This run uses the ASAP7 PDK with modified .lib files. The gates' delay, capacitance and power values were changed, so the results differ from those of the original ASAP7. The other PDK files (.lef, .gds, wire RC) are unchanged.

## config.mk

```make
export PLATFORM = asap7
export DESIGN_NAME = frame_bank_manager
export DESIGN_NICKNAME = d
export VERILOG_FILES = /design/src/rtl/frame_bank_pkg.sv /design/src/rtl/ready_bank_queue.sv /design/src/rtl/frame_bank_manager.sv
export SDC_FILE = /design/constraint.sdc
export NUM_CORES = 1
export LEC_CHECK = 0
export BUFFER_PORTS_ARGS = -buffer_cell BUFx2_ASAP7_75t_R
export CORE_MARGIN = 1
export CORE_UTILIZATION = 51
export CORNER = TC
export DETAILED_ROUTE_END_ITERATION = 8
export HOLD_SLACK_MARGIN = 10.0
export MAX_ROUTING_LAYER = M5
export PLACE_DENSITY = 0.68
export SKIP_CTS_REPAIR_TIMING = 1
export SYNTH_ARGS = -nofsm -noshare
export SYNTH_HDL_FRONTEND = slang
export SYNTH_SLANG_ARGS = --single-unit
export TC_NLDM_LIB_FILES = /design/modified/asap7sc7p5t_AO_RVT_TT_nldm_211120.lib /design/modified/asap7sc7p5t_INVBUF_RVT_TT_nldm_220122.lib /design/modified/asap7sc7p5t_OA_RVT_TT_nldm_211120.lib /design/modified/asap7sc7p5t_SIMPLE_RVT_TT_nldm_211120.lib /design/modified/asap7sc7p5t_SEQ_RVT_TT_nldm_220123.lib
export TNS_END_PERCENT = 30
```

## constraint.sdc

```tcl
# times in ps, capacitances in fF
create_clock -name clk -period 770 [get_ports clk]
set_clock_uncertainty 20 [all_clocks]
set_input_delay 154 -clock clk [delete_from_list [all_inputs] [get_ports clk]]
set_output_delay 154 -clock clk [all_outputs]
set_load 1 [all_outputs]
```

## src/rtl/frame_bank_pkg.sv

```systemverilog
// Shared definitions for the frame bank manager.
//   bank_state_e : per-bank ownership state
//   MODE_*       : delivery policy selectors for frame_bank_manager.MODE
//   sat_inc      : saturating increment for the statistics counters
package frame_bank_pkg;

  typedef enum logic [1:0] {
    BANK_FREE    = 2'd0,
    BANK_WRITING = 2'd1,
    BANK_READY   = 2'd2,
    BANK_READING = 2'd3
  } bank_state_e;

  localparam int MODE_LATEST  = 0;
  localparam int MODE_INORDER = 1;

  localparam int MAX_CNT_W = 32;

  // Increment a counter that is 'width' bits wide, sticking at all ones.
  function automatic logic [MAX_CNT_W-1:0] sat_inc(input logic [MAX_CNT_W-1:0] value,
                                                   input int                   width);
    logic [MAX_CNT_W-1:0] max_val;
    max_val = {MAX_CNT_W{1'b1}} >> (MAX_CNT_W - width);
    return (value >= max_val) ? max_val : value + 32'd1;
  endfunction

endpackage

```

## src/rtl/ready_bank_queue.sv

```systemverilog
// Circular FIFO of bank indices holding READY banks in age order.
//   clk, rst_n  : clock, synchronous active-low reset
//   flush       : empty the queue (dominates every other operation)
//   push        : write push_data at the tail
//   pop_head    : discard the oldest entry
//   pop_tail    : discard the newest entry (after any same-cycle push)
//   head_data   : oldest entry, tail_data : newest entry (valid when !empty)
//   count, empty: occupancy
module ready_bank_queue #(
  parameter int DEPTH = 3,
  parameter int IDX_W = $clog2(DEPTH)
) (
  input  logic             clk,
  input  logic             rst_n,
  input  logic             flush,
  input  logic             push,
  input  logic [IDX_W-1:0] push_data,
  input  logic             pop_head,
  input  logic             pop_tail,
  output logic [IDX_W-1:0] head_data,
  output logic [IDX_W-1:0] tail_data,
  output logic [IDX_W:0]   count,
  output logic             empty
);

  logic [IDX_W-1:0] slot_mem [DEPTH];
  logic [IDX_W-1:0] head_ptr_reg;
  logic [IDX_W-1:0] tail_ptr_reg;
  logic [IDX_W:0]   count_reg;

  // DEPTH need not be a power of two, so pointers wrap explicitly.
  function automatic logic [IDX_W-1:0] ptr_inc(input logic [IDX_W-1:0] p);
    return (p == IDX_W'(DEPTH - 1)) ? '0 : p + 1'b1;
  endfunction

  function automatic logic [IDX_W-1:0] ptr_dec(input logic [IDX_W-1:0] p);
    return (p == '0) ? IDX_W'(DEPTH - 1) : p - 1'b1;
  endfunction

  always_ff @(posedge clk) begin
    if (push) begin
      slot_mem[tail_ptr_reg] <= push_data;
    end
  end

  always_ff @(posedge clk) begin
    if (!rst_n || flush) begin
      head_ptr_reg <= '0;
      tail_ptr_reg <= '0;
      count_reg    <= '0;
    end else begin
      // push followed by pop_tail removes the entry just pushed: tail stays put
      case ({push, pop_tail})
        2'b10:   tail_ptr_reg <= ptr_inc(tail_ptr_reg);
        2'b01:   tail_ptr_reg <= ptr_dec(tail_ptr_reg);
        default: tail_ptr_reg <= tail_ptr_reg;
      endcase
      if (pop_head) begin
        head_ptr_reg <= ptr_inc(head_ptr_reg);
      end
      count_reg <= count_reg + (IDX_W+1)'(push) - (IDX_W+1)'(pop_head)
                             - (IDX_W+1)'(pop_tail);
    end
  end

  assign head_data = slot_mem[head_ptr_reg];
  assign tail_data = slot_mem[ptr_dec(tail_ptr_reg)];
  assign count     = count_reg;
  assign empty     = (count_reg == '0);

endmodule

```

## src/rtl/frame_bank_manager.sv

```systemverilog
// N-bank frame-buffer arbiter between a frame writer and a frame reader.
//   clk, rst_n        : clock, synchronous active-low reset
//   enable            : gates both done pulses
//   frame_write_done  : writer finished a frame (1-cycle pulse)
//   frame_read_done   : reader finished a frame (1-cycle pulse)
//   wr_bank, rd_bank  : banks owned by writer / reader
//   wr_load, rd_load  : 1-cycle start-address reload pulses
//   wr_stall          : INORDER only, writer has no bank
//   ready_cnt         : number of READY banks
//   drop_cnt          : frames discarded unread (saturating)
//   repeat_cnt        : reads restarted on the same bank (saturating)
module frame_bank_manager
  import frame_bank_pkg::*;
#(
  parameter int NUM_BANKS = 3,
  parameter int BANK_W    = $clog2(NUM_BANKS),
  parameter int MODE      = MODE_LATEST,
  parameter int CNT_W     = 16
) (
  input  logic              clk,
  input  logic              rst_n,
  input  logic              enable,
  input  logic              frame_write_done,
  input  logic              frame_read_done,
  output logic [BANK_W-1:0] wr_bank,
  output logic [BANK_W-1:0] rd_bank,
  output logic              wr_load,
  output logic              rd_load,
  output logic              wr_stall,
  output logic [BANK_W:0]   ready_cnt,
  output logic [CNT_W-1:0]  drop_cnt,
  output logic [CNT_W-1:0]  repeat_cnt
);

  if (NUM_BANKS < 3) begin : g_bad_num_banks
    $error("frame_bank_manager: NUM_BANKS must be at least 3");
  end
  if (CNT_W < 1 || CNT_W > MAX_CNT_W) begin : g_bad_cnt_w
    $error("frame_bank_manager: CNT_W must be 1..32");
  end
  if (MODE != MODE_LATEST && MODE != MODE_INORDER) begin : g_bad_mode
    $error("frame_bank_manager: MODE must be 0 or 1");
  end

  bank_state_e       bank_state_reg  [NUM_BANKS];
  bank_state_e       bank_state_next [NUM_BANKS];
  logic [BANK_W-1:0] wr_bank_reg, wr_bank_next;
  logic [BANK_W-1:0] rd_bank_reg, rd_bank_next;
  logic              wr_load_reg, wr_load_next;
  logic              rd_load_reg, rd_load_next;
  logic              wr_stall_reg, wr_stall_next;
  logic [BANK_W:0]   ready_cnt_reg, ready_cnt_next;
  logic [CNT_W-1:0]  drop_cnt_reg, drop_cnt_next;
  logic [CNT_W-1:0]  repeat_cnt_reg, repeat_cnt_next;

  logic              q_flush, q_push, q_pop_head, q_pop_tail;
  logic [BANK_W-1:0] q_push_data, q_head_data, q_tail_data;
  logic [BANK_W:0]   q_count;
  logic              q_empty;

  // Queue contents as seen after the write half of the update, so the read
  // half can act on a bank pushed in the same cycle.
  logic [BANK_W-1:0] view_head, view_tail;
  logic [BANK_W:0]   view_cnt;
  logic              free_found;
  logic [BANK_W-1:0] free_idx, new_rd, freed;
  logic              wr_accept, rd_accept;

  assign wr_accept = enable && frame_write_done && !wr_stall_reg;
  assign rd_accept = enable && frame_read_done;

  ready_bank_queue #(
    .DEPTH (NUM_BANKS),
    .IDX_W (BANK_W)
  ) u_ready_queue (
    .clk       (clk),
    .rst_n     (rst_n),
    .flush     (q_flush),
    .push      (q_push),
    .push_data (q_push_data),
    .pop_head  (q_pop_head),
    .pop_tail  (q_pop_tail),
    .head_data (q_head_data),
    .tail_data (q_tail_data),
    .count     (q_count),
    .empty     (q_empty)
  );

  always_comb begin
    for (int i = 0; i < NUM_BANKS; i++) begin
      bank_state_next[i] = bank_state_reg[i];
    end
    wr_bank_next    = wr_bank_reg;
    rd_bank_next    = rd_bank_reg;
    wr_load_next    = 1'b0;
    rd_load_next    = 1'b0;
    wr_stall_next   = wr_stall_reg;
    drop_cnt_next   = drop_cnt_reg;
    repeat_cnt_next = repeat_cnt_reg;
    q_flush         = 1'b0;
    q_push          = 1'b0;
    q_push_data     = wr_bank_reg;
    q_pop_head      = 1'b0;
    q_pop_tail      = 1'b0;
    view_head       = q_head_data;
    view_tail       = q_tail_data;
    view_cnt        = q_count;
    free_found      = 1'b0;
    free_idx        = '0;
    new_rd          = rd_bank_reg;
    freed           = rd_bank_reg;

    // Write half: finished bank becomes READY, then find the writer a new bank.
    if (wr_accept) begin
      bank_state_next[wr_bank_reg] = BANK_READY;
      q_push = 1'b1;
      if (q_empty) begin
        view_head = wr_bank_reg;
      end
      view_tail = wr_bank_reg;
      view_cnt  = view_cnt + 1'b1;

      // Descending scan so the last hit is the lowest FREE index.
      for (int i = NUM_BANKS - 1; i >= 0; i--) begin
        if (bank_state_next[i] == BANK_FREE) begin
          free_found = 1'b1;
          free_idx   = BANK_W'(i);
        end
      end

      if (free_found) begin
        bank_state_next[free_idx] = BANK_WRITING;
        wr_bank_next = free_idx;
        wr_load_next = 1'b1;
      end else if (MODE == MODE_LATEST) begin
        // No FREE bank means at least two READY banks, so the head is never
        // the bank just pushed. view_head goes stale here, but LATEST reads
        // only use the tail.
        q_pop_head = 1'b1;
        bank_state_next[view_head] = BANK_WRITING;
        wr_bank_next  = view_head;
        wr_load_next  = 1'b1;
        drop_cnt_next = CNT_W'(sat_inc(32'(drop_cnt_next), CNT_W));
        view_cnt      = view_cnt - 1'b1;
      end else begin
        wr_stall_next = 1'b1;
      end
    end

    // Read half: sees the queue and FREE set left by the write half.
    if (rd_accept) begin
      rd_load_next = 1'b1;
      if (view_cnt == '0) begin
        repeat_cnt_next = CNT_W'(sat_inc(32'(repeat_cnt_reg), CNT_W));
      end else begin
        freed = rd_bank_reg;
        bank_state_next[freed] = BANK_FREE;
        if (MODE == MODE_LATEST) begin
          new_rd = view_tail;
          for (int i = 0; i < NUM_BANKS; i++) begin
            if (bank_state_next[i] == BANK_READY && BANK_W'(i) != new_rd) begin
              bank_state_next[i] = BANK_FREE;
              drop_cnt_next = CNT_W'(sat_inc(32'(drop_cnt_next), CNT_W));
            end
          end
          // Taking the newest and discarding the rest empties the queue.
          q_pop_tail = 1'b1;
          q_flush    = 1'b1;
          view_cnt   = '0;
        end else begin
          new_rd     = view_head;
          q_pop_head = 1'b1;
          view_cnt   = view_cnt - 1'b1;
        end
        bank_state_next[new_rd] = BANK_READING;
        rd_bank_next = new_rd;

        // A stalled writer takes the bank the reader just released.
        if (wr_stall_next) begin
          bank_state_next[freed] = BANK_WRITING;
          wr_bank_next  = freed;
          wr_load_next  = 1'b1;
          wr_stall_next = 1'b0;
        end
      end
    end

    ready_cnt_next = view_cnt;
  end

  genvar gi;
  for (gi = 0; gi < NUM_BANKS; gi++) begin : g_bank
    localparam bank_state_e RESET_STATE = (gi == 0)             ? BANK_WRITING :
                                          (gi == NUM_BANKS - 1) ? BANK_READING :
                                                                  BANK_FREE;
    always_ff @(posedge clk) begin
      if (!rst_n) begin
        bank_state_reg[gi] <= RESET_STATE;
      end else begin
        bank_state_reg[gi] <= bank_state_next[gi];
      end
    end
  end

  always_ff @(posedge clk) begin
    if (!rst_n) begin
      wr_bank_reg    <= '0;
      rd_bank_reg    <= BANK_W'(NUM_BANKS - 1);
      wr_load_reg    <= 1'b0;
      rd_load_reg    <= 1'b0;
      wr_stall_reg   <= 1'b0;
      ready_cnt_reg  <= '0;
      drop_cnt_reg   <= '0;
      repeat_cnt_reg <= '0;
    end else begin
      wr_bank_reg    <= wr_bank_next;
      rd_bank_reg    <= rd_bank_next;
      wr_load_reg    <= wr_load_next;
      rd_load_reg    <= rd_load_next;
      wr_stall_reg   <= wr_stall_next;
      ready_cnt_reg  <= ready_cnt_next;
      drop_cnt_reg   <= drop_cnt_next;
      repeat_cnt_reg <= repeat_cnt_next;
    end
  end

  assign wr_bank    = wr_bank_reg;
  assign rd_bank    = rd_bank_reg;
  assign wr_load    = wr_load_reg;
  assign rd_load    = rd_load_reg;
  assign wr_stall   = wr_stall_reg;
  assign ready_cnt  = ready_cnt_reg;
  assign drop_cnt   = drop_cnt_reg;
  assign repeat_cnt = repeat_cnt_reg;

endmodule
```

## asap7_excerpts/config.mk

```make
# Excerpt of asap7/config.mk
# The design's config.mk overrides what is set with ?=.
export DONT_USE_CELLS          = *x1p*_ASAP7* *xp*_ASAP7*
export DONT_USE_CELLS          += SDF* ICG*
export PLACE_DENSITY ?= 0.60
export MIN_ROUTING_LAYER       ?= M2
export MIN_CLK_ROUTING_LAYER   ?= M4
export MAX_ROUTING_LAYER       ?= M7
```

## asap7_excerpts/tech.lef

```lef
# Excerpt of asap7/lef/asap7_tech_1x_201209.lef
LAYER M2
  TYPE ROUTING ;
  DIRECTION HORIZONTAL ;
  WIDTH 0.018 ;
  PITCH 0.045 0.036 ;
END M2
LAYER M3
  TYPE ROUTING ;
  DIRECTION VERTICAL ;
  PITCH 0.036 ;
  WIDTH 0.018 ;
END M3
LAYER M4
  TYPE ROUTING ;
  DIRECTION HORIZONTAL ;
  PITCH 0.048 ;
  WIDTH 0.024 ;
END M4
LAYER M5
  TYPE ROUTING ;
  DIRECTION VERTICAL ;
  PITCH 0.048 ;
  WIDTH 0.024 ;
END M5
LAYER M6
  TYPE ROUTING ;
  DIRECTION HORIZONTAL ;
  PITCH 0.064 ;
  WIDTH 0.032 ;
END M6
LAYER M7
  TYPE ROUTING ;
  DIRECTION VERTICAL ;
  PITCH 0.064 ;
  WIDTH 0.032 ;
  TYPE ROUTING ;
  DIRECTION VERTICAL ;
END M7
# Excerpt of asap7/lef/asap7sc7p5t_28_R_1x_220121a.lef
SITE asap7sc7p5t
  CLASS CORE ;
  SIZE 0.054 BY 0.270 ;
END asap7sc7p5t
```

## asap7_excerpts/setRC.tcl

```tcl
# Excerpt of asap7/setRC.tcl
# Resistance in kohm and capacitance in fF, per um of wire. Final timing uses extracted values instead.
set_layer_rc -layer M2 -resistance 4.62311E-02 -capacitance 1.84542E-01
set_layer_rc -layer M3 -resistance 3.63251E-02 -capacitance 1.53955E-01
set_layer_rc -layer M4 -resistance 2.03083E-02 -capacitance 1.89434E-01
set_layer_rc -layer M5 -resistance 1.93005E-02 -capacitance 1.71593E-01
set_layer_rc -layer M6 -resistance 1.18619E-02 -capacitance 1.76146E-01
set_layer_rc -layer M7 -resistance 1.25311E-02 -capacitance 1.47030E-01
set_wire_rc -signal -resistance 3.23151E-02 -capacitance 1.73323E-01
set_wire_rc -clock -resistance 5.13971E-02 -capacitance 1.44549E-01
```

## asap7_excerpts/modified/cells.lib

```liberty
/* Modified .lib (not the original ASAP7 values) */
/* An excerpt, not the whole library; the values are the modified ones that the flow read. Cells:
   for some kinds of gate, the type with the most instances after synthesis (run 1). It also covers
   part of the worst setup path after layout (run 1). Some of that path's arcs have their delay
   table, with only the index points near the path's slews and loads. Where several tables fit an
   arc's edges, the slowest sets its delay; tables that set no delay on this path are left out. The
   other tables are samples, cut to their first index points. Units and nominal conditions, the same
   in each file, are given once. Everything else is left out. */
/* /design/modified/asap7sc7p5t_AO_RVT_TT_nldm_211120.lib (modified) */
library (asap7sc7p5t_AO_RVT_TT_nldm_211120) {
  delay_model : table_lookup;
  capacitive_load_unit (1,ff);
  leakage_power_unit : "1pW";
  time_unit : "1ps";
  voltage_unit : "1V";
  input_threshold_pct_fall : 50;
  input_threshold_pct_rise : 50;
  nom_voltage : 0.7;
  output_threshold_pct_fall : 50;
  output_threshold_pct_rise : 50;
  slew_lower_threshold_pct_fall : 10;
  slew_lower_threshold_pct_rise : 10;
  slew_upper_threshold_pct_fall : 90;
  slew_upper_threshold_pct_rise : 90;
  lu_table_template (delay_template_7x7_x1) {
    variable_1 : input_net_transition;
    variable_2 : total_output_net_capacitance;
  }
  power_lut_template (power_template_7x7_x1) {
    variable_1 : input_transition_time;
    variable_2 : total_output_net_capacitance;
  }
  cell (AO21x1_ASAP7_75t_R) {
    area : 0.08748;
    leakage_power () {
      value : 98.2797;
    }
    pin (Y) {
      direction : output;
      function : "(A1 * A2) + (B)";
      max_capacitance : 46.08;
      internal_power () {
        related_pin : "B";
        when : "(!A1 * !A2)";
        rise_power (power_template_7x7_x1) {
          index_1 ("5, 10");
          index_2 ("0.72, 1.44, 2.88");
          values ( \
            "0.0950077, 0.0988184, 0.101938", \
            "0.0910973, 0.0946928, 0.0979273" \
          );
        }
      }
    }
    pin (A1) {
      direction : input;
      capacitance : 0.400338;
    }
    pin (A2) {
      direction : input;
      capacitance : 0.410414;
    }
    pin (B) {
      direction : input;
      capacitance : 0.410931;
    }
  }
  cell (AO31x2_ASAP7_75t_R) {
    area : 0.23328;
    pin (Y) {
      direction : output;
      function : "(A1 * A2 * A3) + (B)";
      max_capacitance : 92.16;
      timing () {
        related_pin : "A2";
        timing_sense : positive_unate;
        timing_type : combinational;
        cell_rise (delay_template_7x7_x1) {
          index_1 ("20, 40");
          index_2 ("2.88, 5.76, 11.52, 23.04");
          values ( \
            "18.3312, 22.4712, 30.1342, 45.0786", \
            "20.9684, 25.1607, 32.8611, 47.8238" \
          );
        }
      }
    }
    pin (A1) {
      direction : input;
      capacitance : 0.797443;
    }
    pin (A2) {
      direction : input;
      capacitance : 0.742277;
    }
    pin (A3) {
      direction : input;
      capacitance : 0.734868;
    }
    pin (B) {
      direction : input;
      capacitance : 0.656478;
    }
  }
}
/* /design/modified/asap7sc7p5t_INVBUF_RVT_TT_nldm_220122.lib (modified) */
library (asap7sc7p5t_INVBUF_RVT_TT_nldm_211120) {
  lu_table_template (delay_template_7x7_x1) {
    variable_1 : input_net_transition;
    variable_2 : total_output_net_capacitance;
  }
  cell (BUFx2_ASAP7_75t_R) {
    area : 0.0729;
    leakage_power () {
      value : 84.5841;
    }
    pin (Y) {
      direction : output;
      function : "A";
      max_capacitance : 92.16;
      timing () {
        related_pin : "A";
        timing_sense : positive_unate;
        timing_type : combinational;
        cell_fall (delay_template_7x7_x1) {
          index_1 ("5, 10");
          index_2 ("1.44, 2.88, 5.76");
          values ( \
            "16.8068, 19.5811, 24.3703", \
            "18.3404, 21.1345, 25.9242" \
          );
        }
      }
    }
    pin (A) {
      direction : input;
      capacitance : 0.507565;
    }
  }
  cell (INVx1_ASAP7_75t_R) {
    area : 0.04374;
    leakage_power () {
      value : 49.1124;
    }
    pin (Y) {
      direction : output;
      function : "!A";
      max_capacitance : 46.08;
      timing () {
        related_pin : "A";
        timing_sense : negative_unate;
        timing_type : combinational;
        cell_rise (delay_template_7x7_x1) {
          index_1 ("5, 10");
          index_2 ("0.72, 1.44");
          values ( \
            "5.24943, 7.47935", \
            "6.61151, 8.82808" \
          );
        }
      }
    }
    pin (A) {
      direction : input;
      capacitance : 0.619928;
    }
  }
}
/* /design/modified/asap7sc7p5t_OA_RVT_TT_nldm_211120.lib (modified) */
library (asap7sc7p5t_OA_RVT_TT_nldm_211120) {
  lu_table_template (delay_template_7x7_x1) {
    variable_1 : input_net_transition;
    variable_2 : total_output_net_capacitance;
  }
  power_lut_template (power_template_7x7_x1) {
    variable_1 : input_transition_time;
    variable_2 : total_output_net_capacitance;
  }
  cell (OA211x2_ASAP7_75t_R) {
    area : 0.11664;
    pin (Y) {
      direction : output;
      function : "(A1 * B * C) + (A2 * B * C)";
      max_capacitance : 92.16;
      timing () {
        related_pin : "B";
        timing_sense : positive_unate;
        timing_type : combinational;
        when : "(A1 * A2 * C)";
        cell_fall (delay_template_7x7_x1) {
          index_1 ("10, 20, 40");
          index_2 ("1.44, 2.88");
          values ( \
            "27.9949, 31.0674", \
            "30.5032, 33.5608", \
            "36.2731, 39.2903" \
          );
        }
      }
    }
    pin (A1) {
      direction : input;
      capacitance : 0.507616;
    }
    pin (A2) {
      direction : input;
      capacitance : 0.537584;
    }
    pin (B) {
      direction : input;
      capacitance : 0.409564;
    }
    pin (C) {
      direction : input;
      capacitance : 0.420632;
    }
  }
  cell (OA21x2_ASAP7_75t_R) {
    area : 0.10206;
    leakage_power () {
      value : 147.592;
    }
    pin (Y) {
      direction : output;
      function : "(A1 * B) + (A2 * B)";
      max_capacitance : 92.16;
      internal_power () {
        related_pin : "B";
        when : "(!A1 * A2)";
        rise_power (power_template_7x7_x1) {
          index_1 ("5, 10");
          index_2 ("1.44, 2.88");
          values ( \
            "0.204242, 0.214112", \
            "0.199888, 0.20946" \
          );
        }
      }
    }
    pin (A1) {
      direction : input;
      capacitance : 0.576871;
    }
    pin (A2) {
      direction : input;
      capacitance : 0.608287;
    }
    pin (B) {
      direction : input;
      capacitance : 0.59556;
    }
  }
}
/* /design/modified/asap7sc7p5t_SIMPLE_RVT_TT_nldm_211120.lib (modified) */
library (asap7sc7p5t_SIMPLE_RVT_TT_nldm_211120) {
  lu_table_template (delay_template_7x7_x1) {
    variable_1 : input_net_transition;
    variable_2 : total_output_net_capacitance;
  }
  cell (AND2x2_ASAP7_75t_R) {
    area : 0.08748;
    leakage_power () {
      value : 196.22;
    }
    pin (Y) {
      direction : output;
      function : "(A * B)";
      max_capacitance : 92.16;
    }
    pin (A) {
      direction : input;
      capacitance : 0.502659;
    }
    pin (B) {
      direction : input;
      capacitance : 0.547375;
    }
  }
  cell (AND3x1_ASAP7_75t_R) {
    area : 0.08748;
    pin (Y) {
      direction : output;
      function : "(A * B * C)";
      max_capacitance : 46.08;
      timing () {
        related_pin : "A";
        timing_sense : positive_unate;
        timing_type : combinational;
        cell_rise (delay_template_7x7_x1) {
          index_1 ("20, 40, 80");
          index_2 ("5.76, 11.52, 23.04");
          values ( \
            "35.0829, 51.7915, 84.9654", \
            "38.7967, 55.478, 88.6614", \
            "43.8234, 60.7251, 93.9349" \
          );
        }
      }
    }
    pin (A) {
      direction : input;
      capacitance : 0.613345;
    }
    pin (B) {
      direction : input;
      capacitance : 0.575136;
    }
    pin (C) {
      direction : input;
      capacitance : 0.574382;
    }
  }
  cell (NAND2x1_ASAP7_75t_R) {
    area : 0.08748;
    leakage_power () {
      value : 59.3031;
    }
    pin (Y) {
      direction : output;
      function : "(!A) + (!B)";
      max_capacitance : 46.08;
      timing () {
        related_pin : "A";
        timing_sense : negative_unate;
        timing_type : combinational;
        cell_rise (delay_template_7x7_x1) {
          index_1 ("10, 20, 40");
          index_2 ("11.52, 23.04");
          values ( \
            "42.5158, 77.4774", \
            "45.3405, 80.2756", \
            "51.0484, 86.1976" \
          );
        }
      }
    }
    pin (A) {
      direction : input;
      capacitance : 0.782245;
    }
    pin (B) {
      direction : input;
      capacitance : 0.782361;
    }
  }
  cell (NOR2x1_ASAP7_75t_R) {
    area : 0.08748;
    leakage_power () {
      value : 77.139;
    }
    pin (Y) {
      direction : output;
      function : "(!A * !B)";
      max_capacitance : 46.08;
    }
    pin (A) {
      direction : input;
      capacitance : 1.04141;
    }
    pin (B) {
      direction : input;
      capacitance : 1.05787;
    }
  }
  cell (NOR3x1_ASAP7_75t_R) {
    area : 0.16038;
    pin (Y) {
      direction : output;
      function : "(!A * !B * !C)";
      max_capacitance : 46.08;
      timing () {
        related_pin : "B";
        timing_sense : negative_unate;
        timing_type : combinational;
        cell_rise (delay_template_7x7_x1) {
          index_1 ("10, 20");
          index_2 ("2.88, 5.76");
          values ( \
            "21.8609, 33.4626", \
            "24.5913, 36.2349" \
          );
        }
      }
    }
    pin (A) {
      direction : input;
      capacitance : 1.36847;
    }
    pin (B) {
      direction : input;
      capacitance : 1.32934;
    }
    pin (C) {
      direction : input;
      capacitance : 1.28461;
    }
  }
  cell (OR3x1_ASAP7_75t_R) {
    area : 0.08748;
    leakage_power () {
      value : 74.0899;
    }
    pin (Y) {
      direction : output;
      function : "(A) + (B) + (C)";
      max_capacitance : 46.08;
      timing () {
        related_pin : "B";
        timing_sense : positive_unate;
        timing_type : combinational;
        cell_rise (delay_template_7x7_x1) {
          index_1 ("10, 20, 40, 80");
          index_2 ("0.72, 1.44");
          values ( \
            "14.4745, 17.3283", \
            "17.2947, 20.1683", \
            "21.1555, 24.0578", \
            "26.3161, 29.2427" \
          );
        }
      }
    }
    pin (A) {
      direction : input;
      capacitance : 0.520528;
    }
    pin (B) {
      direction : input;
      capacitance : 0.486695;
    }
    pin (C) {
      direction : input;
      capacitance : 0.486946;
    }
  }
  cell (TIELOx1_ASAP7_75t_R) {
    area : 0.04374;
    leakage_power () {
      value : 2.20193;
    }
    pin (L) {
      direction : output;
      function : "0";
    }
  }
  cell (XNOR2x2_ASAP7_75t_R) {
    area : 0.16038;
    leakage_power () {
      value : 198.691;
    }
    pin (Y) {
      direction : output;
      function : "(A * B) + (!A * !B)";
      max_capacitance : 92.16;
      timing () {
        related_pin : "A";
        timing_sense : positive_unate;
        timing_type : combinational;
        when : "B";
        cell_rise (delay_template_7x7_x1) {
          index_1 ("5, 10, 20");
          index_2 ("1.44, 2.88, 5.76");
          values ( \
            "23.0144, 26.8985, 33.5685", \
            "24.2279, 28.1114, 34.7828", \
            "26.5906, 30.4612, 37.1078" \
          );
        }
      }
    }
    pin (A) {
      direction : input;
      capacitance : 0.81703;
    }
    pin (B) {
      direction : input;
      capacitance : 0.789892;
    }
  }
}
/* /design/modified/asap7sc7p5t_SEQ_RVT_TT_nldm_220123.lib (modified) */
library (asap7sc7p5t_SEQ_RVT_TT_nldm_220123) {
  lu_table_template (delay_template_7x7) {
    variable_1 : input_net_transition;
    variable_2 : total_output_net_capacitance;
  }
  power_lut_template (passive_power_template_7x1) {
    variable_1 : input_transition_time;
  }
  cell (DFFHQNx1_ASAP7_75t_R) {
    area : 0.2916;
    leakage_power () {
      value : 243.521;
    }
    pin (QN) {
      direction : output;
      function : "IQN";
      max_capacitance : 46.08;
      timing () {
        related_pin : "CLK";
        timing_sense : non_unate;
        timing_type : rising_edge;
        cell_rise (delay_template_7x7) {
          index_1 ("5, 10, 20");
          index_2 ("0.72, 1.44");
          values ( \
            "44.0725, 48.653", \
            "45.6946, 50.2803", \
            "48.7574, 53.3444" \
          );
        }
      }
    }
    pin (CLK) {
      direction : input;
      capacitance : 0.408273;
      internal_power () {
        when : "(!D * !QN)";
        fall_power (passive_power_template_7x1) {
          index_1 ("5, 10");
          values ( \
            "0.441854, 0.439212" \
          );
        }
      }
    }
    pin (D) {
      direction : input;
      capacitance : 0.480587;
    }
    ff (IQN,IQNN) {
      clocked_on : "CLK";
      next_state : "!D";
    }
  }
}
```

Results with the modified .lib:
# ---- Use of the excerpt's cells after synthesis (run 1)
# lib_cell n total_area_um2
set synth_cells_by_type {}
lappend synth_cells_by_type {INVx1 67 2.931}
lappend synth_cells_by_type {DFFHQNx1 62 18.079}
lappend synth_cells_by_type {AO21x1 59 5.161}
lappend synth_cells_by_type {OA21x2 51 5.205}
lappend synth_cells_by_type {NAND2x1 45 3.937}
lappend synth_cells_by_type {AND2x2 37 3.237}
lappend synth_cells_by_type {AND3x1 35 3.062}
lappend synth_cells_by_type {OR3x1 35 3.062}
lappend synth_cells_by_type {NOR2x1 29 2.537}
lappend synth_cells_by_type {OA211x2 24 2.799}
lappend synth_cells_by_type {XNOR2x2 19 3.047}
lappend synth_cells_by_type {BUFx2 18 1.312}
lappend synth_cells_by_type {AO31x2 12 2.799}
lappend synth_cells_by_type {NOR3x1 2 0.321}
lappend synth_cells_by_type {TIELOx1 1 0.044}
lappend synth_cells_by_type {{types not in the excerpt (31)} 175 21.680}
lappend synth_cells_by_type {{all cells} 671 79.213}

# ---- Cell delays on the worst setup path of the routed design (run 1)
# Loads are pin plus wire capacitance. Wire resistance can move a delay away from a plain table lookup.
dict set report layout_launch {
  kind {input to register}
  input_arrival_ps 154.0
}
# lib_cell pins edges wire_delay_in_ps input_slew_ps load_fF cell_delay_ps
set layout_arcs {}
lappend layout_arcs {BUFx2 {A to Y} {fall to fall} 0.0 0.1 3.59 19.1}
lappend layout_arcs {NAND2x1 {A to Y} {fall to rise} 0.3 15.7 12.06 44.4}
lappend layout_arcs {OAI21x1 {A2 to Y} {rise to fall} 3.3 91.8 0.47 13.1}
lappend layout_arcs {OA211x2 {B to Y} {fall to fall} 0.0 14.9 1.40 29.1}
lappend layout_arcs {OR2x2 {A to Y} {fall to fall} 0.1 11.5 2.02 24.5}
lappend layout_arcs {NOR3x1 {B to Y} {fall to rise} 0.2 12.4 4.32 28.1}
lappend layout_arcs {AND4x1 {C to Y} {rise to rise} 0.6 46.7 10.78 57.2}
lappend layout_arcs {AND3x1 {A to Y} {rise to rise} 1.4 77.8 7.19 47.3}
lappend layout_arcs {OA211x2 {A1 to Y} {rise to rise} 0.7 52.3 4.32 35.1}
lappend layout_arcs {AND3x1 {C to Y} {rise to rise} 0.3 21.4 2.66 25.7}
lappend layout_arcs {AND4x2 {C to Y} {rise to rise} 0.5 22.1 8.16 41.0}
lappend layout_arcs {OR3x1 {B to Y} {rise to rise} 0.2 35.0 1.14 21.9}
lappend layout_arcs {AND4x1 {A to Y} {rise to rise} 0.1 12.9 4.62 33.7}
lappend layout_arcs {AO31x2 {A2 to Y} {rise to rise} 0.8 36.6 9.89 29.5}
lappend layout_arcs {AO21x1 {B to Y} {rise to rise} 0.3 33.9 1.08 14.9}
lappend layout_arcs {OA31x2 {A1 to Y} {rise to rise} 0.1 9.5 0.54 20.1}
dict set report layout_path_end {
  t_arrival_ps 647.7
  t_required_ps 794.4
  path_slack_ps 146.6
}

Results with the modified .lib:
==> key figures, run 1 <==
Outcome
  • Status: finished clean

Detailed routing
  • Drt total wl: 1760 µm
  • Pre-antenna DRT Iters: 4
  • Via count: 6448
  • DRT iter0 DRCs: 131
  • Drt wl/cell: 2.22 µm
  • Final ANT Viol Nets: 0
  • Vias per Instance: 8.14
  • Post-route DRC: 0

Logic synthesis
  • Top post-synthesis cells by count: INVx1, DFFHQNx1, AO21x1
  • Yosys reg bits: 62
  • Synth area leaders: DFFHQNx1, OA21x2, AO21x1
  • Yosys top cell by area: DFFHQNx1
  • Cell area after synthesis: 79.2 µm²
  • Synth unique cells: 46
  • Synthesis warning total: 1
  • Syn_nets: 676
  • Synth top area share: 0.228
  • Count leader, synth: INVx1
  • FFs w/ async S/R, synth: 0
  • Register area share after synthesis: 0.228
  • Top_reg_cell synth: DFFHQNx1
  • Post-Syn Area per Cell: 0.118 µm²
  • Post-Syn Instances: 671

Power and ir drop
  • Worst IR Drop VDD: 1030 µV
  • Tot Pwr: 0.000233 W
  • P_leak: 73.4 nW
  • Pwr dens: 2770 nW/µm²

Clocking
  • CTS tree: built
  • Sink Count: 62
  • H-tree Lvls: 3
  • Clock buffer depth: 2
  • Clock Pin Slew Worst Setup and Hold Paths: 20 ps
  • Clock root buffer master: BUFx4
  • Worst-Skew Late Latency: 58 ps
  • Num CTS Buffers: 9

Setup path
  • CP max stage delay: 57 ps
  • CP arrival: 648 ps
  • Startpoint Class: input port
  • CP bufs+invs: 1
  • Critical Path RT: 794 ps
  • Crit path capture type: flop
  • CP cell instances: BUFx2, NAND2x1, OAI21x1, OA211x2, OR2x2, NOR3x1, AND4x1, AND3x1, OA211x2, AND3x1, AND4x2, OR3x1, AND4x1, AO31x2, AO21x1, OA31x2
  • Maximum fanout along the worst path: 16
  • Critical path's top delay family: simple AND/OR/NAND/NOR gates
  • Crit Path Category: in -> reg
  • Critical path's slowest cell: AND4x1

Place
  • DP Worst Slack: 93.1 ps
  • GPL Wtd Cong: 0.673
  • DP HPWL: 1340 µm
  • IO Port Bufs: 45
  • Placed cells: 776

STA
  • Max-slew violations: 0
  • Setup TNS: 0 ps
  • Worst setup margin: 147 ps
  • Setup violators final: 0
  • Worst Tran Pin Value: 193 ps
  • Final min period: 623 ps
  • RSZ-0062 raised after global routing: no
  • Headroom to the max-slew limit: 0.396
  • Final Hold Fails: 0
  • Fin crit share: 0.810
  • Fmax: 1.60 GHz

Flow run
  • MaxCap Viol Count: 0

Global routing
  • Gr usage total: 0.132
  • Vias in the first global route: 5680
  • Largest net degree at the start of global routing: 52
  • First-pass GRT wire length: 2770 µm
  • Overflow after GRT: 0

Floorplan
  • Starting Density: 0.525
  • IO Count: 47
  • Core footprint: 151 µm²
  • Die area: 209 µm²
  • Row count: 45
  • Chip width: 14.5 µm
  • Die Span Y: 14.5 µm

Final layout
  • Non-Filler Instances: 792
  • Nets: 702
  • N_diodes: 0
  • Area Growth Syn to Fin: 5.85%
  • # fillers: 851
  • Post-layout util: 0.556
  • Share of cells above drive strength 1: 0.359

Min path
  • HP Class: reg -> reg
==> stage by stage <==
stage | hold WS (ps) | area [µm²]
floorplan | 29.1 | 79.2
global placement | 30.8 | 82.1
detailed placement | 31.4 | 82.1
CTS | 31.2 | 83.8
global route | 32.4 | 83.8
finish | 31.2 | 83.8
==> report_power, final <==
part	internal, W	switching, W	total, W
Combinational	0.0000363	0.0000393	0.0000756
Clock	0.0000312	0.0000367	0.0000679
Sequential	0.0000815	0.00000753	0.0000891
==> cells in the final DEF (no fill, tap or decap), types with 3 or more instances in the layout <==
cell,count
INVx2,3
AND4x2,3
AND2x2,37
AO22x1,3
NOR2x1,29
XNOR2x2,19
AND5x1,5
OA211x2,24
XOR2x2,7
OAI21x1,23
AOI22x1,4
OA21x2,51
DFFHQNx1,62
OR3x1,35
OR5x1,10
AOI21x1,17
AOI211x1,3
INVx1,67
NAND2x1,45
OR2x2,22
AO21x1,59
AND4x1,16
AND3x1,35
BUFx4,9
BUFx2,45
AO31x2,12
OR4x1,11
OA31x2,4
AO32x1,5
OAI22x1,3
OR4x2,4
NAND3x1,10
AO221x1,3
==> final cells by class <==
type | count | area (µm²) | share of cell area
Clock inverter | 6 | 0.467 | 0.00556
Timing Repair Buffer | 45 | 3.28 | 0.0391
Multi-Input combinational cell | 510 | 55.1 | 0.657
Sequential cell | 62 | 18.1 | 0.216
Tie cell | 1 | 0.0437 | 0.000522
Clock buffer | 10 | 1.24 | 0.0148
Tap cell | 90 | 2.62 | 0.0313
Inverter | 68 | 2.99 | 0.0356
==> final timing paths <==
kind	depth (start not counted)	slack (ps)	end	startpoint
setup / recovery	16	147	drop_cnt[10]$_SDFF_PN0_	enable
hold / removal	1	31	repeat_cnt[14]$_SDFFE_PN0P_	repeat_cnt[15]$_SDFFE_PN0P_
setup reg to reg	15	157	drop_cnt[10]$_SDFF_PN0_	wr_bank[1]$_SDFFE_PN0P_
hold reg to reg	1	31	repeat_cnt[14]$_SDFFE_PN0P_	repeat_cnt[15]$_SDFFE_PN0P_
==> cell families after synthesis <==
logic type,Yosys count,synth area share
DFF,62,0.228
and+or+nand+nor,267,0.321
other,1,0.000552
buffers and inverters,98,0.0753
AOI/OAI and AO/OA,217,0.322
xor gates and xnor gates,26,0.0526
==> worst register-to-register path, stage by stage, from the launching register on <==
cell and delay (ps):
DFFHQNx1 65, INVx1 34, AO21x1 22, AO22x1 49
AND3x2 53, AO21x1 28, AND4x1 57, AND3x1 49
OA211x2 36, AND3x1 26, AND4x2 41, OR3x1 22
AND4x1 34, AO31x2 30, AO21x1 15, OA31x2 20
==> routing by layer <==
layer	wire [µm]	track usage	vias to the layer above
M4	197	0.0206	49
M5	40	0.0255	0
M1	-	-	2464
M2	720	0.262	3513
M6	0	-	0
M3	802	0.187	422
M7	0	-	-
(Power assumes the default switching activity.)
==> inputs of run 2 (changes only) <==
--- a/config.mk
+++ b/config.mk
@@ -12,7 +12,7 @@
 export DETAILED_ROUTE_END_ITERATION = 8
 export HOLD_SLACK_MARGIN = 10.0
 export MAX_ROUTING_LAYER = M5
-export PLACE_DENSITY = 0.68
+export PLACE_DENSITY = 0.71
 export SKIP_CTS_REPAIR_TIMING = 1
 export SYNTH_ARGS = -nofsm -noshare
 export SYNTH_HDL_FRONTEND = slang
==> constraint.sdc (replaced) <==
# times in ps, capacitances in fF
create_clock -name clk -period 563 [get_ports clk]
set_clock_uncertainty 20 [all_clocks]
set_input_delay 112.6 -clock clk [delete_from_list [all_inputs] [get_ports clk]]
set_output_delay 112.6 -clock clk [all_outputs]
set_load 1 [all_outputs]
Results with the modified .lib:
==> run 2 against run 1 <==
Routed wire length increased by 1.5%. Via count increased by 2.2%. Cell area increased by 5.4%. First-iteration DRC count increased by 34%. Clock-buffer cell count increased by 2. Sequential share of layout area decreased by 1.1 points. Hold slack got worse by 0.56 ps. Critical endpoint is now drop_cnt[13]$_SDFF_PN0_.
==> key figures, run 2 (synthesized netlist as in run 1, its figures left out) <==
Setup path
  • Critical Path RT: 589 ps
  • Maximum fanout along the worst path: 6
  • Startpoint Class: flop
  • Crit path capture type: flop
  • CP arrival: 578 ps
  • Crit Path Category: reg -> reg
  • Flop2flop setup slack: 11 ps

Power and ir drop
  • P_leak: 79.1 nW
  • Worst IR Drop VDD: 1140 µV
  • Pwr dens: 3900 nW/µm²

STA
  • Final hold slack: 30.7 ps
  • Setup violators final: 0
  • Fmax: 1.81 GHz
  • Final min period: 552 ps
  • Worst Tran Pin Value: 188 ps
  • Final Hold Fails: 0
  • Setup TNS: 0 ps
  • Fin crit share: 0.980
  • RSZ-0062 raised after global routing: no
  • Worst setup margin: 11.1 ps
  • Max-slew violations: 0
  • Headroom to the max-slew limit: 0.411

Clocking
  • H-tree Lvls: 3
  • Clock root buffer master: BUFx4
  • CTS tree: built
  • Sink Count: 62
  • Num CTS Buffers: 9
  • Worst-Skew Late Latency: 57 ps
  • Clock Pin Slew Worst Setup and Hold Paths: 20 ps
  • Clock buffer depth: 2

Place
  • IO Port Bufs: 45
  • GPL Wtd Cong: 0.724
  • Placed cell area: 86.1 µm²
  • DP HPWL: 1420 µm
  • DP Worst Slack: 3.28 ps

Global routing
  • Gr usage total: 0.134
  • Overflow after GRT: 0
  • First-pass GRT wire length: 2830 µm
  • GRT Max-Usage Layer: M2
  • Vias in the first global route: 5955
  • GRT M2 Usage: 0.257
  • M3 Resource Use GR: 0.198
  • GR Layer Usage M4: 0.0240
  • Largest net degree at the start of global routing: 52

Min path
  • HP Class: reg -> reg

Detailed routing
  • Vias per Instance: 7.86
  • DRT iter0 DRCs: 176
  • Pre-antenna DRT Iters: 4
  • Post-route DRC: 0
  • Drt wl/cell: 2.13 µm
  • Drt total wl: 1790 µm
  • Via count: 6589
  • Final ANT Viol Nets: 0

Flow run
  • MaxCap Viol Count: 0

Final layout
  • Post-route cell area: 88.4 µm²
  • Area Growth Syn to Fin: 11.6%
  • Nets: 748
  • N_diodes: 0
  • Share of cells above drive strength 1: 0.398
  • Commonest non-fill, non-tap cell in the layout: INVx1
  • Most frequent cells in the layout: INVx1, DFFHQNx1, AO21x1

Floorplan
  • Row count: 45
  • IO Count: 47
  • Die Span Y: 14.5 µm
  • Die area: 209 µm²
  • Core footprint: 151 µm²
  • Starting Density: 0.525
  • Chip width: 14.5 µm

Outcome
  • Status: finished clean
==> run 2: cell count changes in the layout (fill, tap and decap cells not counted), sizes merged <==
cell and delta:
INV -2, BUF +48
==> run 2: path summary, 6_finish.rpt <==
path	start	to	depth (start not counted)
worst max-delay path	drop_cnt[3]$_SDFF_PN0_	drop_cnt[13]$_SDFF_PN0_	15
worst min-delay path	repeat_cnt[15]$_SDFFE_PN0P_	repeat_cnt[14]$_SDFFE_PN0P_	1
worst max register to register	drop_cnt[3]$_SDFF_PN0_	drop_cnt[13]$_SDFF_PN0_	15
worst min register to register	repeat_cnt[15]$_SDFFE_PN0P_	repeat_cnt[14]$_SDFFE_PN0P_	1
==> run 2: area by class of cell <==
cell class                 instances  area (µm²)
timing repair buffer              91        7.36
inverter                          68        2.99
fill                             788        62.5
multi-input combinational        510        55.1
tie                                1      0.0437
clock inverter                     4       0.306
clock buffer                      12        1.88
tap                               90        2.62
sequential                        62        18.1
==> run 2: metal layers <==
layer	vias up	wire length, µm
M1	2556	-
M5	0	32
M7	-	0
M3	415	838
M4	42	182
M6	0	0
M2	3576	735
==> run 2: where the power goes <==
part / internal, W / switching (W)
sequential: 0.000111 / 0.00000819
combinational: 0.0000547 / 0.0000569
clock: 0.0000628 / 0.0000511
==> run 2: worst max-delay path, stage by stage, from the launching register on <==
cell and delay [ps]:
DFFHQNx1 52, OR4x2 56, OR2x2 33, OR4x1 38, OR3x1 34, OA31x2 24
OR4x1 45, OR5x1 45, AND4x1 15, OA211x2 29, OR5x1 49, AND2x2 17
AND2x2 16, AND2x2 16, XOR2x2 33, OA21x2 16
==> run 2: metrics by stage <==
step                      total power (W)   util  std cells
after CTS                        0.000345  0.585        837
after detailed placement         0.000234  0.571        821
after floorplan                  0.000218      -        671
after global routing             0.000355  0.586        838
after global placement           0.000233  0.571        821
final                            0.000345  0.586        838
==> inputs of run 3 (changes only) <==
--- a/config.mk
+++ b/config.mk
@@ -12,7 +12,7 @@
 export DETAILED_ROUTE_END_ITERATION = 8
 export HOLD_SLACK_MARGIN = 10.0
 export MAX_ROUTING_LAYER = M5
-export PLACE_DENSITY = 0.71
+export PLACE_DENSITY = 0.68
 export SKIP_CTS_REPAIR_TIMING = 1
 export SYNTH_ARGS = -nofsm -noshare
 export SYNTH_HDL_FRONTEND = slang
==> constraint.sdc (replaced) <==
# times in ps, capacitances in fF
create_clock -name clk -period 610 [get_ports clk]
set_clock_uncertainty 20 [all_clocks]
set_input_delay 122 -clock clk [delete_from_list [all_inputs] [get_ports clk]]
set_output_delay 122 -clock clk [all_outputs]
set_load 1 [all_outputs]
Results with the modified .lib:
==> run 3 against run 2 <==
Critical path type unchanged. Sequential share of layout area grew 0.74 points. Routed wire length fell by 0.50%. Setup slack better by 2.8 ps. Clock power decreased by 17%. Utilization fell by 2.1 points. Cell area decreased by 3.5%. Total power decreased by 12%. Largest power group unchanged. Die area did not move. Non-clock buffer count decreased by 32. Hold slack improved by 1.2 ps.
==> key figures, run 3 (synthesized netlist as in run 1, its figures left out) <==
Setup path
  • Crit path capture type: flop
  • Startpoint Class: flop
  • CP max stage delay: 63 ps
  • CP cell instances: OR4x2, OR2x2, OR4x1, OR3x1, OA31x2, OR4x1, OR3x1, AND2x2, NOR2x1, AND3x1, AO31x2, AND4x1, AO31x2, AO21x1, OA31x2
  • Critical path's slowest cell: DFFHQNx1
  • Maximum fanout along the worst path: 13
  • Crit Path Category: reg -> reg
  • Critical Path RT: 636 ps
  • CP arrival: 622 ps
  • Flop2flop setup slack: 14 ps

STA
  • Fin crit share: 0.977
  • Final Hold Fails: 0
  • Headroom to the max-slew limit: 0.414
  • Final min period: 596 ps
  • Worst Tran Pin Value: 187 ps
  • RSZ-0062 raised after global routing: no
  • Fmax: 1.68 GHz
  • Setup violators final: 0
  • Setup TNS: 0 ps
  • Max-slew violations: 0

Clocking
  • Clock Pin Slew Worst Setup and Hold Paths: 20 ps
  • Sink Count: 62
  • Num CTS Buffers: 9
  • CTS tree: built
  • Clock root buffer master: BUFx4
  • Worst-Skew Late Latency: 57 ps
  • Clock buffer depth: 2
  • H-tree Lvls: 3

Outcome
  • Status: finished clean

Global routing
  • Gr usage total: 0.134
  • First-pass GRT wire length: 2820 µm
  • Overflow after GRT: 0
  • Largest net degree at the start of global routing: 52
  • Vias in the first global route: 5769

Floorplan
  • Die Span Y: 14.5 µm
  • Die area: 209 µm²
  • Row count: 45
  • Starting Density: 0.525
  • IO Count: 47
  • Chip width: 14.5 µm
  • Core footprint: 151 µm²

Place
  • IO Port Bufs: 45
  • Placed cells: 790
  • DP HPWL: 1400 µm
  • GPL Wtd Cong: 0.670

Final layout
  • Commonest non-fill, non-tap cell in the layout: INVx1
  • # fillers: 847
  • Non-Filler Instances: 806
  • N_diodes: 0
  • Post-layout util: 0.565
  • Share of cells above drive strength 1: 0.372
  • Most frequent cells in the layout: INVx1, DFFHQNx1, AO21x1
  • Register area: 18.1 µm²
  • Area Growth Syn to Fin: 7.69%
  • Area of the multi-input gates: 55.1 µm²
  • Nets: 716

Detailed routing
  • Via count: 6404
  • Pre-antenna DRT Iters: 4
  • DRT iter0 DRCs: 191
  • Post-route DRC: 0
  • Drt total wl: 1780 µm
  • Vias per Instance: 7.95
  • Final ANT Viol Nets: 0
  • Drt wl/cell: 2.21 µm

Min path
  • HP Class: reg -> reg

Flow run
  • MaxCap Viol Count: 0

Power and ir drop
  • P_leak: 75.1 nW
  • Worst IR Drop VDD: 1390 µV
  • Pwr dens: 3580 nW/µm²
run 3: changes by cell type in the layout (fill, tap and decap cells not counted), sizes merged:
| cell | previous run | this run |
|---|---|---|
| BUF | 103 | 70 |
| INV | 72 | 73 |
run 3: path summary, 6_finish.rpt:
| path | from | endpoint | depth (start not counted) |
|---|---|---|---|
| setup reg to reg | drop_cnt[2]$_SDFF_PN0_ | drop_cnt[10]$_SDFF_PN0_ | 15 |
| hold / removal | repeat_cnt[15]$_SDFFE_PN0P_ | repeat_cnt[14]$_SDFFE_PN0P_ | 1 |
| hold reg to reg | repeat_cnt[15]$_SDFFE_PN0P_ | repeat_cnt[14]$_SDFFE_PN0P_ | 1 |
| setup / recovery | drop_cnt[2]$_SDFF_PN0_ | drop_cnt[10]$_SDFF_PN0_ | 15 |
run 3: routing by layer:
layer	track usage	share of wire	routed length (µm)
M7	-	0	0
M2	0.266	0.43	773
M3	0.191	0.45	804
M6	-	0	0
M5	0.0244	0.019	34
M4	0.0221	0.094	167
run 3: area by class of cell:
cell class / instances / share of cell area
Inverter: 68 / 0.0350
Timing Repair Buffer: 59 / 0.0528
Tap cell: 90 / 0.0308
Tie cell: 1 / 0.000513
Multi-Input combinational cell: 510 / 0.646
Sequential cell: 62 / 0.212
Clock buffer: 11 / 0.0183
Clock inverter: 5 / 0.00444
run 3: report_power, final:
group | leakage (nW) | internal (W) | switching, W
sequential | 14.5 | 0.000103 | 0.00000920
clock | 1.69 | 0.0000485 | 0.0000460
combinational | 58.9 | 0.0000477 | 0.0000507
total | 75.1 | 0.000199 | 0.000106
run 3: through the flow:
stage | cell area [µm²] | setup WS, ps | hold WS [ps] | total power (W)
after global placement | 83.4 | 17.4 | 30.8 | 0.000212
after floorplan | 79.2 | 38.9 | 29.1 | 0.000201
after global routing | 85.3 | 7.87 | 33.8 | 0.000314
after detailed placement | 83.4 | 11.9 | 31.0 | 0.000213
final | 85.3 | 13.9 | 31.9 | 0.000305
after CTS | 85.3 | 25.7 | 31.4 | 0.000305
run 3: worst max-delay path, delay by kind of cell, from the launching register on:
family / cells / cell delay [ps]
AND/OR/NAND/NOR: 10 / 386
AO/OA/AOI/OAI: 5 / 105
flip-flops: 1 / 63
